===== src/rtl/flash_rd_ctrl.sv =====
// Read-only NOR flash sequencer: power-up RESET# pulse, then timed
// CE#/OE# word reads driven by a valid/ready request port.
module flash_rd_ctrl #(
    parameter int ADDR_W        = 21,
    parameter int DATA_W        = 16,
    parameter int RST_PULSE_CYC = 13,
    parameter int RST_RECOV_CYC = 8,
    parameter int RD_WAIT_CYC   = 3,
    parameter int TURN_CYC      = 1
) (
    input  logic              clk25,
    input  logic              rst_,
    input  logic              flash_rst_req,
    input  logic              req_valid,
    output logic              req_ready,
    input  logic [ADDR_W-1:0] req_addr,
    output logic              rsp_valid,
    output logic [DATA_W-1:0] rsp_data,
    output logic              busy,
    output logic              flash_reset_,
    output logic              flash_ce_,
    output logic              flash_oe_,
    output logic              flash_we_,
    output logic [ADDR_W-1:0] flash_a,
    input  logic [DATA_W-1:0] flash_dq_i
);

    localparam int M0 = (RST_PULSE_CYC > RST_RECOV_CYC) ?
                        RST_PULSE_CYC : RST_RECOV_CYC;
    localparam int M1 = (M0 > RD_WAIT_CYC) ? M0 : RD_WAIT_CYC;
    localparam int CNT_MAX = (M1 > TURN_CYC) ? M1 : TURN_CYC;
    localparam int CNT_W = $clog2(CNT_MAX + 1);

    localparam logic [CNT_W-1:0] PULSE_LD = CNT_W'(RST_PULSE_CYC - 1);
    localparam logic [CNT_W-1:0] RECOV_LD = CNT_W'(RST_RECOV_CYC - 1);
    localparam logic [CNT_W-1:0] WAIT_LD  = CNT_W'(RD_WAIT_CYC - 1);
    localparam logic [CNT_W-1:0] TURN_LD  =
        CNT_W'((TURN_CYC > 0) ? TURN_CYC - 1 : 0);

    typedef enum logic [2:0] {
        S_RST_LOW,
        S_RST_RECOV,
        S_IDLE,
        S_ACCESS,
        S_TURN
    } state_t;

    state_t             r_state;
    state_t             w_nxt_state;
    logic [CNT_W-1:0]   r_cnt;
    logic [CNT_W-1:0]   w_nxt_cnt;
    logic               w_req_ready;
    logic               w_accept;
    logic               w_done;

    logic               r_flash_rst_n;
    logic               r_ce_n;
    logic               r_oe_n;
    logic [ADDR_W-1:0]  r_addr;
    logic [DATA_W-1:0]  r_rsp_data;
    logic               r_rsp_valid;

    assign w_req_ready = (r_state == S_IDLE) & ~flash_rst_req;

    // Counter is reloaded on every state entry and saturates at zero.
    always_comb begin
        w_nxt_state = r_state;
        w_nxt_cnt   = (r_cnt != '0) ? r_cnt - 1'b1 : '0;
        w_accept    = 1'b0;
        w_done      = 1'b0;
        if (flash_rst_req) begin
            w_nxt_state = S_RST_LOW;
            w_nxt_cnt   = PULSE_LD;
        end else begin
            unique case (r_state)
                S_RST_LOW: begin
                    if (r_cnt == '0) begin
                        w_nxt_state = S_RST_RECOV;
                        w_nxt_cnt   = RECOV_LD;
                    end
                end
                S_RST_RECOV: begin
                    if (r_cnt == '0) begin
                        w_nxt_state = S_IDLE;
                        w_nxt_cnt   = '0;
                    end
                end
                S_IDLE: begin
                    w_nxt_cnt = '0;
                    if (req_valid) begin
                        w_accept    = 1'b1;
                        w_nxt_state = S_ACCESS;
                        w_nxt_cnt   = WAIT_LD;
                    end
                end
                S_ACCESS: begin
                    if (r_cnt == '0) begin
                        w_done      = 1'b1;
                        w_nxt_state = (TURN_CYC > 0) ? S_TURN : S_IDLE;
                        w_nxt_cnt   = TURN_LD;
                    end
                end
                S_TURN: begin
                    if (r_cnt == '0) begin
                        w_nxt_state = S_IDLE;
                        w_nxt_cnt   = '0;
                    end
                end
                default: begin
                    w_nxt_state = S_RST_LOW;
                    w_nxt_cnt   = PULSE_LD;
                end
            endcase
        end
    end

    always_ff @(posedge clk25 or negedge rst_) begin
        if (!rst_) begin
            r_state <= S_RST_LOW;
            r_cnt   <= PULSE_LD;
        end else begin
            r_state <= w_nxt_state;
            r_cnt   <= w_nxt_cnt;
        end
    end

    always_ff @(posedge clk25 or negedge rst_) begin
        if (!rst_) begin
            r_flash_rst_n <= 1'b0;
            r_ce_n        <= 1'b1;
            r_oe_n        <= 1'b1;
            r_addr        <= '0;
            r_rsp_data    <= '0;
            r_rsp_valid   <= 1'b0;
        end else begin
            r_flash_rst_n <= (w_nxt_state != S_RST_LOW);
            r_ce_n        <= (w_nxt_state != S_ACCESS);
            r_oe_n        <= (w_nxt_state != S_ACCESS);
            r_rsp_valid   <= w_done;
            if (w_accept) begin
                r_addr <= req_addr;
            end
            if (w_done) begin
                r_rsp_data <= flash_dq_i;
            end
        end
    end

    assign req_ready    = w_req_ready;
    assign rsp_valid    = r_rsp_valid;
    assign rsp_data     = r_rsp_data;
    assign busy         = (r_state != S_IDLE);
    assign flash_reset_ = r_flash_rst_n;
    assign flash_ce_    = r_ce_n;
    assign flash_oe_    = r_oe_n;
    assign flash_we_    = 1'b1;
    assign flash_a      = r_addr;

endmodule


===== config.mk =====
export PLATFORM = asap7
export DESIGN_NAME = flash_rd_ctrl
export DESIGN_NICKNAME = d
export VERILOG_FILES = /design/src/rtl/flash_rd_ctrl.sv
export SDC_FILE = /design/constraint.sdc
export NUM_CORES = 1
export LEC_CHECK = 0
export BUFFER_PORTS_ARGS = -buffer_cell BUFx2_ASAP7_75t_R
export CORE_MARGIN = 1
export CORE_UTILIZATION = 51
export CORNER = TC
export DETAILED_ROUTE_END_ITERATION = 10
export PLACE_DENSITY = 0.78
export SLEW_MARGIN = 40
export SYNTH_ARGS = -nofsm -noshare
export SYNTH_HDL_FRONTEND = slang
export SYNTH_SLANG_ARGS = --single-unit
export TNS_END_PERCENT = 100

===== constraint.sdc =====
# times in ps, capacitances in fF
create_clock -name clk25 -period 280 [get_ports clk25]
set_input_delay 56 -clock clk25 [delete_from_list [all_inputs] [get_ports clk25]]
set_output_delay 56 -clock clk25 [all_outputs]
set_load 5 [all_outputs]

==> flow_summary.toml, run 1 <==
[run_status]
status = "finished clean"

[flow_run]
maxCapViolCount = 0

[sta]
finalHoldViolations = 0
min_period_ps = 272
fin_skew_ps = 6.21
slew_viol_final = 0
fmax_mhz = 3680
setup_tns_ps = 0
rsz0062_at_grt = "no"
worst_slew_pin_slew_ps = 147
slew-limit-headroom = 0.540
fin_crit_sh = 0.970
setup_viol = 0

[synthesis]
ys_seq_area_frac = 0.545
yosysUniqueCellTypes = 29
yosysWarnings = 1
ys_ff_latch = 47
avgSynthCellArea_sq_um = 0.150
syn_area_sq_um = 32.7
netlist_instances = 218

[worst_setup_path]
worstPathArrival_ps = 314
cp-start-kind = "flop"
worstPathCellList = "AND4x2, AND5x2, OR2x2, OA21x2"
required_ps = 322
crit_slowest_cell = "DFFASRHQNx1"
crit_type = "flop to flop"
max_stage_delay_ps = 79
endpoint_kind = "flop"
cp_max_fo = 16

[hold_path]
min_path_type = "primary input to flop"

[floorplan]
die_y_microns = 10.0
fp-row-count = 29
die_w_microns = 10.0
die-area_sq_um = 100
start_util = 0.526
io_pins = 85
core_sq_um = 62.2

[detailed_routing]
drt-m2-wl_microns = 225
remaining_drc_errors = 0
postRouteWirelength_microns = 625
via_per_inst = 5.55
ant_nets = 0
route.m4.wl_microns = 59
dr_wl_m3_microns = 292
wl_per_cell_microns = 1.50
first_pass_iters = 2
drt-initial-drc-count = 32
vias = 2314

[layout]
final_util = 0.702
n_antenna_cell = 0
syn2layout_area_growth_pct = 33.5
fin_nets = 399
post_route_cells_drive_above_1_share = 0.532

[cts]
postCtsHoldBufs = 0
cts_num_sinks = 47
cts_buffer_depth = 2
clkLatencyLatePin_ps = 57
cts-root-buf = "BUFx2"
cts_tree = "done"
cts.clk_slew.worst_paths_ps = 46
cts_buffers = 5
htreeDepth = 2

[placed_design]
dp_hpwl_microns = 470
gp_congestion = 0.521
port-buffer-count = 83

[grt]
grt_pass1_vias = 2257
globalRouteOverflowTotal = 0
grt_pass1_wl_microns = 1000
grt_use_total = 0.0783
grt_start_max_net_pins = 33

[power]
vdd.ir_drop.worst_mv = 2.51
p_leak_nw = 38.0
powerDensity_mw_per_mm2 = 6290
state kept, by name (all words and copies together) (netlist names):
signal / count
flash_reset_: 1
r_state: 3
flash_oe_: 1
r_cnt: 4
rsp_valid: 1
rsp_data: 16
flash_a: 21
synthesized netlist by cell type:
master | number | area share
BUFx6f | 4 | 0.018
AO21x1 | 25 | 0.067
NOR2x1 | 1 | 0.0027
INVx1 | 32 | 0.043
OR5x1 | 1 | 0.0036
OR3x2 | 1 | 0.0031
INVx2 | 5 | 0.0089
OAI21x1 | 2 | 0.0071
OR2x2 | 18 | 0.048
DFFASRHQNx1 | 47 | 0.55
AND4x2 | 2 | 0.0071
INVx6 | 10 | 0.036
AND2x2 | 26 | 0.070
AO32x1 | 1 | 0.0036
OA21x2 | 19 | 0.059
NAND2x1 | 5 | 0.013
AND3x1 | 3 | 0.0080
NAND2x2 | 1 | 0.0045
BUFx3 | 3 | 0.0080
XOR2x2 | 1 | 0.0049
AOI21x1 | 1 | 0.0036
XNOR2x2 | 1 | 0.0049
OA211x2 | 1 | 0.0036
BUFx2 | 2 | 0.0045
OA22x2 | 1 | 0.0045
OR3x1 | 2 | 0.0054
AND3x2 | 1 | 0.0031
TIEHIx1 | 1 | 0.0013
AND5x2 | 1 | 0.0089
path summary, 6_finish.rpt:
path / start / endpoint / slack (ps) / cells past startpoint
worst max register to register: r_cnt[0] / rsp_data[1] / 8 / 4
worst min-delay path: flash_rst_req / r_state[2] / 9 / 2
max in group asynchronous: rst_ / rsp_data[15] / 179 / 2
min in group asynchronous: rst_ / flash_a[7] / 16 / 1
worst max-delay path: r_cnt[0] / rsp_data[1] / 8 / 4
worst min register to register: flash_a[11] / flash_a[11] / 70 / 2
cell type report:
| type | instances | area, sq um |
|---|---|---|
| clock buffer | 5 | 0.365 |
| clock inverter | 3 | 0.481 |
| sequential | 47 | 17.8 |
| tie | 48 | 2.10 |
| multi-input combinational | 114 | 11.0 |
| fill | 347 | 18.5 |
| tap | 58 | 1.69 |
| inverter | 47 | 2.90 |
| timing repair buffer | 95 | 7.25 |
worst max-delay path, delay by kind of cell, from the launching register on:
family,cells,cell delay [ps]
simple gates,3,153
flops,1,79
compound gates,1,22
kinds of logic (layout without fill, tap and decap cells):
family	after synthesis	in the layout	synth area share
AO/OA/AOI/OAI	50	50	0.149
other	1	48	0.00134
buffers and inverters	56	150	0.118
flip-flops	47	47	0.545
AND/OR/NAND/NOR	62	62	0.178
XOR/XNOR	2	2	0.00981
per-stage QoR:
step | instances | power, W | cell area, sq um | hold WS (ps) | worst slack, ps
2_1_floorplan | 265 | 0.000163 | 34.7 | 29.3 | 26.6
4_1_cts | 416 | 0.000275 | 43.4 | 6.91 | 0.667
6_report | 417 | 0.000274 | 43.6 | 8.72 | 8.47
3_5_place_dp | 402 | 0.000185 | 42.0 | 73.0 | 17.0
3_3_place_gp | 402 | 0.000184 | 42.0 | 72.1 | 21.9
5_1_grt | 417 | 0.000284 | 43.6 | 3.41 | 0.502
placed cells by master (no fill, tap or decap), types with 5 or more instances in the layout:
cell type / instances
BUFx2: 86
INVx1: 32
AND2x2: 25
OA21x2: 19
AO21x1: 25
DFFASRHQNx1: 47
INVx6: 10
TIEHIx1: 48
BUFx3: 12
NAND2x1: 5
OR2x2: 18
repair_timing:
| action | CTS | global route |
|---|---|---|
| endpoints found under the setup margin | 1 | 2 |
| gates resized for setup | 0 | 8 |
| setup buffers | 6 | 1 |
layer usage:
metal / global-route usage / part of all wire / up-vias
M1: - / - / 899
M2: 0.167 / 0.36 / 1200
M3: 0.149 / 0.47 / 165
M4: 0.0263 / 0.094 / 50
M5: 0.0437 / 0.075 / 0
M6: 0 / 0 / 0
M7: 0 / 0 / -
power by group:
group | internal, W | switching (W)
Sequential | 0.000126 | 0.00000270
Combinational | 0.0000236 | 0.0000284
Clock | 0.0000245 | 0.0000691
No activity file was read; power rests on OpenSTA's default activity.
==> run 2: changes to the inputs <==
--- a/config.mk
+++ b/config.mk
@@ -6,7 +6,7 @@
 export NUM_CORES = 1
 export LEC_CHECK = 0
 export BUFFER_PORTS_ARGS = -buffer_cell BUFx2_ASAP7_75t_R
-export CORE_MARGIN = 1
+export CORE_MARGIN = 2
 export CORE_UTILIZATION = 51
 export CORNER = TC
 export DETAILED_ROUTE_END_ITERATION = 10
==> run 2 against run 1 <==
  * Worst hold slack worse by 4.8 ps
  * Clock skew shrank 0.90 ps
  * Cell count up 0.24%
  * Design area down 0.23%
  * Via count fell by 0.86%
  * Power rose by 4.4%
  * Register-to-register slack hardly changed
  * Non-clock buffer count increased by 1
  * Wire length rose by 12%
  * Critical endpoint is now rsp_data[13]
  * Die area up 44%
  * Largest power group unchanged
  * Clock power up 13%
  * Largest cell class unchanged
==> flow_summary.toml, run 2 (synthesized netlist as in run 1, its figures left out) <==
[run_status]
status = "finished clean"

[layout]
largest_reg_flops = 21
n_antenna_cell = 0
layout_common_cells = "BUFx2, TIEHIx1, DFFASRHQNx1"
instances_no_fill = 418
design_area_sq_um = 43.5
final_common_cell = "BUFx2"
syn2layout_area_growth_pct = 33.2
nFillCells = 322
fin_nets = 400
post_route_cells_drive_above_1_share = 0.533

[worst_setup_path]
cp_max_fo = 16
worstPathArrival_ps = 313
required_ps = 320
cp-start-kind = "flop"
endpoint_kind = "flop"
crit_type = "flop to flop"

[sta]
fmax_mhz = 3660
fin_ws_ps = 7.10
setup_tns_ps = 0
worst_slew_pin_slew_ps = 99.4
min_period_ps = 273
slew_viol_final = 0
hold_slack_ps = 3.87
rsz0062_at_grt = "no"
fin_crit_sh = 0.975
setup_viol = 0
finalHoldViolations = 0
fin_skew_ps = 5.31
slew-limit-headroom = 0.689

[grt]
grt_pass1_vias = 2238
grt_pass1_wl_microns = 1130
grt_start_max_net_pins = 23
grt_use_total = 0.0599
globalRouteOverflowTotal = 0

[detailed_routing]
first_pass_iters = 4
ant_nets = 0
drt-initial-drc-count = 61
postRouteWirelength_microns = 701
vias = 2294
drt-m2-wl_microns = 264
via_per_inst = 5.49
dr_wl_m3_microns = 302
route.m4.wl_microns = 66
remaining_drc_errors = 0
wl_per_cell_microns = 1.68

[floorplan]
io_pins = 85
core_sq_um = 62.2
die_w_microns = 12.0
fp-row-count = 29
die_y_microns = 12.0
die-area_sq_um = 144
start_util = 0.526

[placed_design]
dpl_cell_area_sq_um = 42.0
dp_slack_ps = 17.0
dp_hpwl_microns = 568
dp.cells = 403
gp_congestion = 0.525
port-buffer-count = 83

[cts]
cts-root-buf = "BUFx2"
cts_num_sinks = 47
postCtsHoldBufs = 0
cts.clk_slew.worst_paths_ps = 41
cts_buffers = 5
htreeDepth = 2
cts_buffer_depth = 2
cts_tree = "done"
clkLatencyLatePin_ps = 56

[flow_run]
maxCapViolCount = 0

[hold_path]
min_path_type = "primary input to asynchronous set/reset pin"

[power]
vdd.ir_drop.worst_mv = 2.47
p_leak_nw = 38.1
powerDensity_mw_per_mm2 = 6580
-- run 2: layout make-up --
type                       instances  area, sq um  area share
tap                               58         1.69      0.0388
tie                               48         2.10      0.0482
sequential                        47         17.8       0.409
timing repair buffer              96         7.28       0.167
clock buffer                       7        0.714      0.0164
multi-input combinational        114         11.0       0.252
clock inverter                     1       0.0875     0.00201
inverter                          47         2.87      0.0660
-- run 2: metrics by stage --
stage / utilization / power [W]
3_3_place_gp: 0.676 / 0.000184
3_5_place_dp: 0.676 / 0.000185
2_1_floorplan: - / 0.000163
4_1_cts: 0.697 / 0.000288
5_1_grt: 0.700 / 0.000297
6_report: 0.700 / 0.000286
-- run 2: critical path: stages (launching register included) --
cell and delay (ps):
DFFASRHQNx1 79, AND4x2 57, AND5x2 66, OR2x2 30, OA21x2 21
-- run 2: worst paths after layout --
path                       cells after the start  slack (ps)            to         start
hold reg to reg                                2          69   flash_a[11]   flash_a[11]
max in group asynchronous                      2         196    flash_a[8]          rst_
setup reg to reg                               4           7  rsp_data[13]      r_cnt[0]
setup / recovery                               4           7  rsp_data[13]      r_cnt[0]
min in group clk25                             2          11   flash_a[10]  req_addr[10]
hold / removal                                 1           4   rsp_data[9]          rst_
-- run 2: layer usage --
metal	track usage	vias up
M7	0	-
M6	0	0
M5	0.0388	2
M4	0.0227	52
M3	0.106	156
M2	0.130	1183
M1	-	901
-- run 2: report_power, final --
group	total, W	switching, W	internal [W]
combinational	0.0000515	0.0000281	0.0000234
sequential	0.000129	0.00000269	0.000126
clock	0.000106	0.0000622	0.0000439
-- run 2: repair_timing --
action | CTS | global route
hold endpoints to repair | 0 | 0
setup endpoints to repair | 1 | 2
gates resized for setup | 0 | 5
setup buffers | 6 | 1
==> run 3: changes to the inputs <==
--- a/config.mk
+++ b/config.mk
@@ -5,12 +5,13 @@
 export SDC_FILE = /design/constraint.sdc
 export NUM_CORES = 1
 export LEC_CHECK = 0
+export ABC_AREA = 1
 export BUFFER_PORTS_ARGS = -buffer_cell BUFx2_ASAP7_75t_R
 export CORE_MARGIN = 2
-export CORE_UTILIZATION = 51
+export CORE_UTILIZATION = 52
 export CORNER = TC
 export DETAILED_ROUTE_END_ITERATION = 10
-export PLACE_DENSITY = 0.78
+export PLACE_DENSITY = 0.79
 export SLEW_MARGIN = 40
 export SYNTH_ARGS = -nofsm -noshare
 export SYNTH_HDL_FRONTEND = slang
==> run 3 against run 2 <==
  * Non-clock buffer count up 3
  * Global-route usage increased by 0.097 points
  * Worst hold slack improved by 6.0 ps
  * Clock-buffer cell count fell by 1
  * Via count fell by 0.39%
==> flow_summary.toml, run 3 <==
[cts]
cts_buffers = 5
cts_buffer_depth = 2
htreeDepth = 2
cts_tree = "done"
clkLatencyLatePin_ps = 56
cts.clk_slew.worst_paths_ps = 44
cts_num_sinks = 47
cts-root-buf = "BUFx2"

[worst_setup_path]
endpoint_kind = "output port"
reg2regPathDepth = 7
worstPathArrival_ps = 223
critPathCapture = "req_ready"
crit_slowest_cell = "DFFASRHQNx1"
critPathTopFamily = "flip-flops"
rrSetupSlack_ps = 10
reg2reg_to = "rsp_data[2]"
cp_max_fo = 3
worst-path-stages = 5
cpMostUsedCell = "NOR2x2"
crit_type = "flop to output port"
worstPathCellList = "INVx4, NOR2x2, NAND2x2, NOR2x2, BUFx6f"
required_ps = 224
cp-start-kind = "flop"
max_stage_delay_ps = 81
critPathLaunch = "r_state[0]"
cp_num_buf_inv = 2
rr_startpoint = "r_cnt[1]"

[detailed_routing]
drt-initial-drc-count = 68
vias = 2285
ant_nets = 0
first_pass_iters = 3
postRouteWirelength_microns = 696
wl_per_cell_microns = 1.65
remaining_drc_errors = 0
via_per_inst = 5.40

[sta]
finalHoldViolations = 0
fin_ws_ps = 1.36
slew_viol_final = 0
fmax_mhz = 3590
rsz0062_at_grt = "yes"
min_period_ps = 279
fin_crit_sh = 0.995
setup_viol = 0
hold_slack_ps = 9.85
fin_skew_ps = 5.17
slew-limit-headroom = 0.662
worst_slew_pin_slew_ps = 108

[layout]
nFillCells = 336
final_util = 0.735
layout_common_cells = "BUFx2, TIEHIx1, INVx1, DFFASRHQNx1, NAND2x1"
n_antenna_cell = 0
syn2layout_area_growth_pct = 33.5
final_common_cell = "BUFx2"
largest_reg_flops = 21
design_area_sq_um = 43.8
post_route_cells_drive_above_1_share = 0.373
fin_nets = 408

[placed_design]
gp_congestion = 0.559
dp_hpwl_microns = 572
dpl_cell_area_sq_um = 42.4
dp_slack_ps = 15.7
port-buffer-count = 83

[floorplan]
die-area_sq_um = 143
io_pins = 85
core_sq_um = 59.6
die_y_microns = 11.9
fp-row-count = 28
die_w_microns = 11.9
start_util = 0.551

[grt]
globalRouteOverflowTotal = 0
grt_use_total = 0.0609
grt_pass1_vias = 2243
grt_start_max_net_pins = 34
grt_pass1_wl_microns = 1090

[synthesis]
netlist_instances = 225
ys_ff_latch = 47
yosysUniqueCellTypes = 21
yosys_most_used_dff = "DFFASRHQNx1"
avgSynthCellArea_sq_um = 0.146
ys_seq_area_frac = 0.543
synthAdderAreaFrac = 0
synth-simple-area-share = 0.191
synthTopCellsByArea = "DFFASRHQNx1, NAND2x1, OA21x2"
synthXorXnorAreaFrac = 0.00489
yosysWarnings = 1
synth-async-reset-ratio = 1.00
synth_commonest_cells = "DFFASRHQNx1, INVx1, NAND2x1"
synth_comb_area_leader = "simple AND/OR/NAND/NOR gates"
syn_area_sq_um = 32.8
synth_top_cell_area_share = 0.543
yosysTopAreaCell = "DFFASRHQNx1"
synth-compound-area-share = 0.159

[hold_path]
hold_start = "flash_dq_i[14]"
min_path_type = "primary input to flop"

[power]
power_w = 0.000371
powerDensity_mw_per_mm2 = 8480
vdd.ir_drop.worst_mv = 3.20
p_leak_nw = 33.3

[run_status]
status = "finished clean"

[flow_run]
maxCapViolCount = 0
-- run 3: worst min-delay path by stage --
stage | to | cells after the start | slack (ps)
2_1_floorplan | flash_oe_ | 0 | 29
3_3_place_gp | flash_a[9] | 2 | 70
3_5_place_dp | flash_a[19] | 2 | 70
4_1_cts | flash_a[9] | 1 | 5
5_1_grt | rsp_data[1] | 2 | 5
6_report | rsp_data[14] | 2 | 10
-- run 3: cell type report --
class	instances	area, sq um	share of cell area
timing repair buffer	99	7.80	0.178
inverter	48	2.14	0.0489
clock inverter	1	0.117	0.00266
multi-input combinational	118	11.6	0.266
tie	48	2.10	0.0479
tap	56	1.63	0.0373
sequential	47	17.8	0.407
clock buffer	6	0.539	0.0123
-- run 3: logic make-up (layout without fill, tap and decap cells) --
kind of cell    count (synthesis)  after routing
compound gates                 52             52
other cells                     1             48
buf+inv                        59            154
flops                          47             47
simple gates                   65             65
xor+xnor                        1              1
-- run 3: worst register-to-register path: stages, from the launching register on --
cell and delay [ps]:
DFFASRHQNx1 78, NAND2x1 30, NOR2x1 28, NAND2x1 29
NOR2x2 15, BUFx6f 33, NOR2x1 23, AO21x1 19
-- run 3: routing by layer --
layer / vias to the layer above / global-route usage / routed length, microns
M7: - / 0 / 0
M6: 0 / 0 / 0
M5: 0 / 0.0270 / 44
M4: 38 / 0.0400 / 94
M3: 161 / 0.115 / 318
M2: 1180 / 0.119 / 238
M1: 906 / - / -
-- run 3: power breakdown --
part           internal (W)  switching (W)
Clock             0.0000329      0.0000632
Combinational     0.0000381      0.0000509
Sequential         0.000176     0.00000987
Total              0.000247       0.000124
-- run 3: through the flow --
stage,TNS [ps],instances
floorplan,0,272
finish,0,423
global route,-13.3,423
detailed placement,0,409
global placement,0,409
CTS,-0.799,419
-- run 3: timing repair --
action | in CTS | in global routing
setup buffers | 3 | 3
resized for setup | 3 | 1
endpoints found under the hold margin | 0 | 1
hold buffers | 0 | 1
setup endpoints to repair | 2 | 19
gates cloned | 0 | 0
pin swaps | 1 | 2
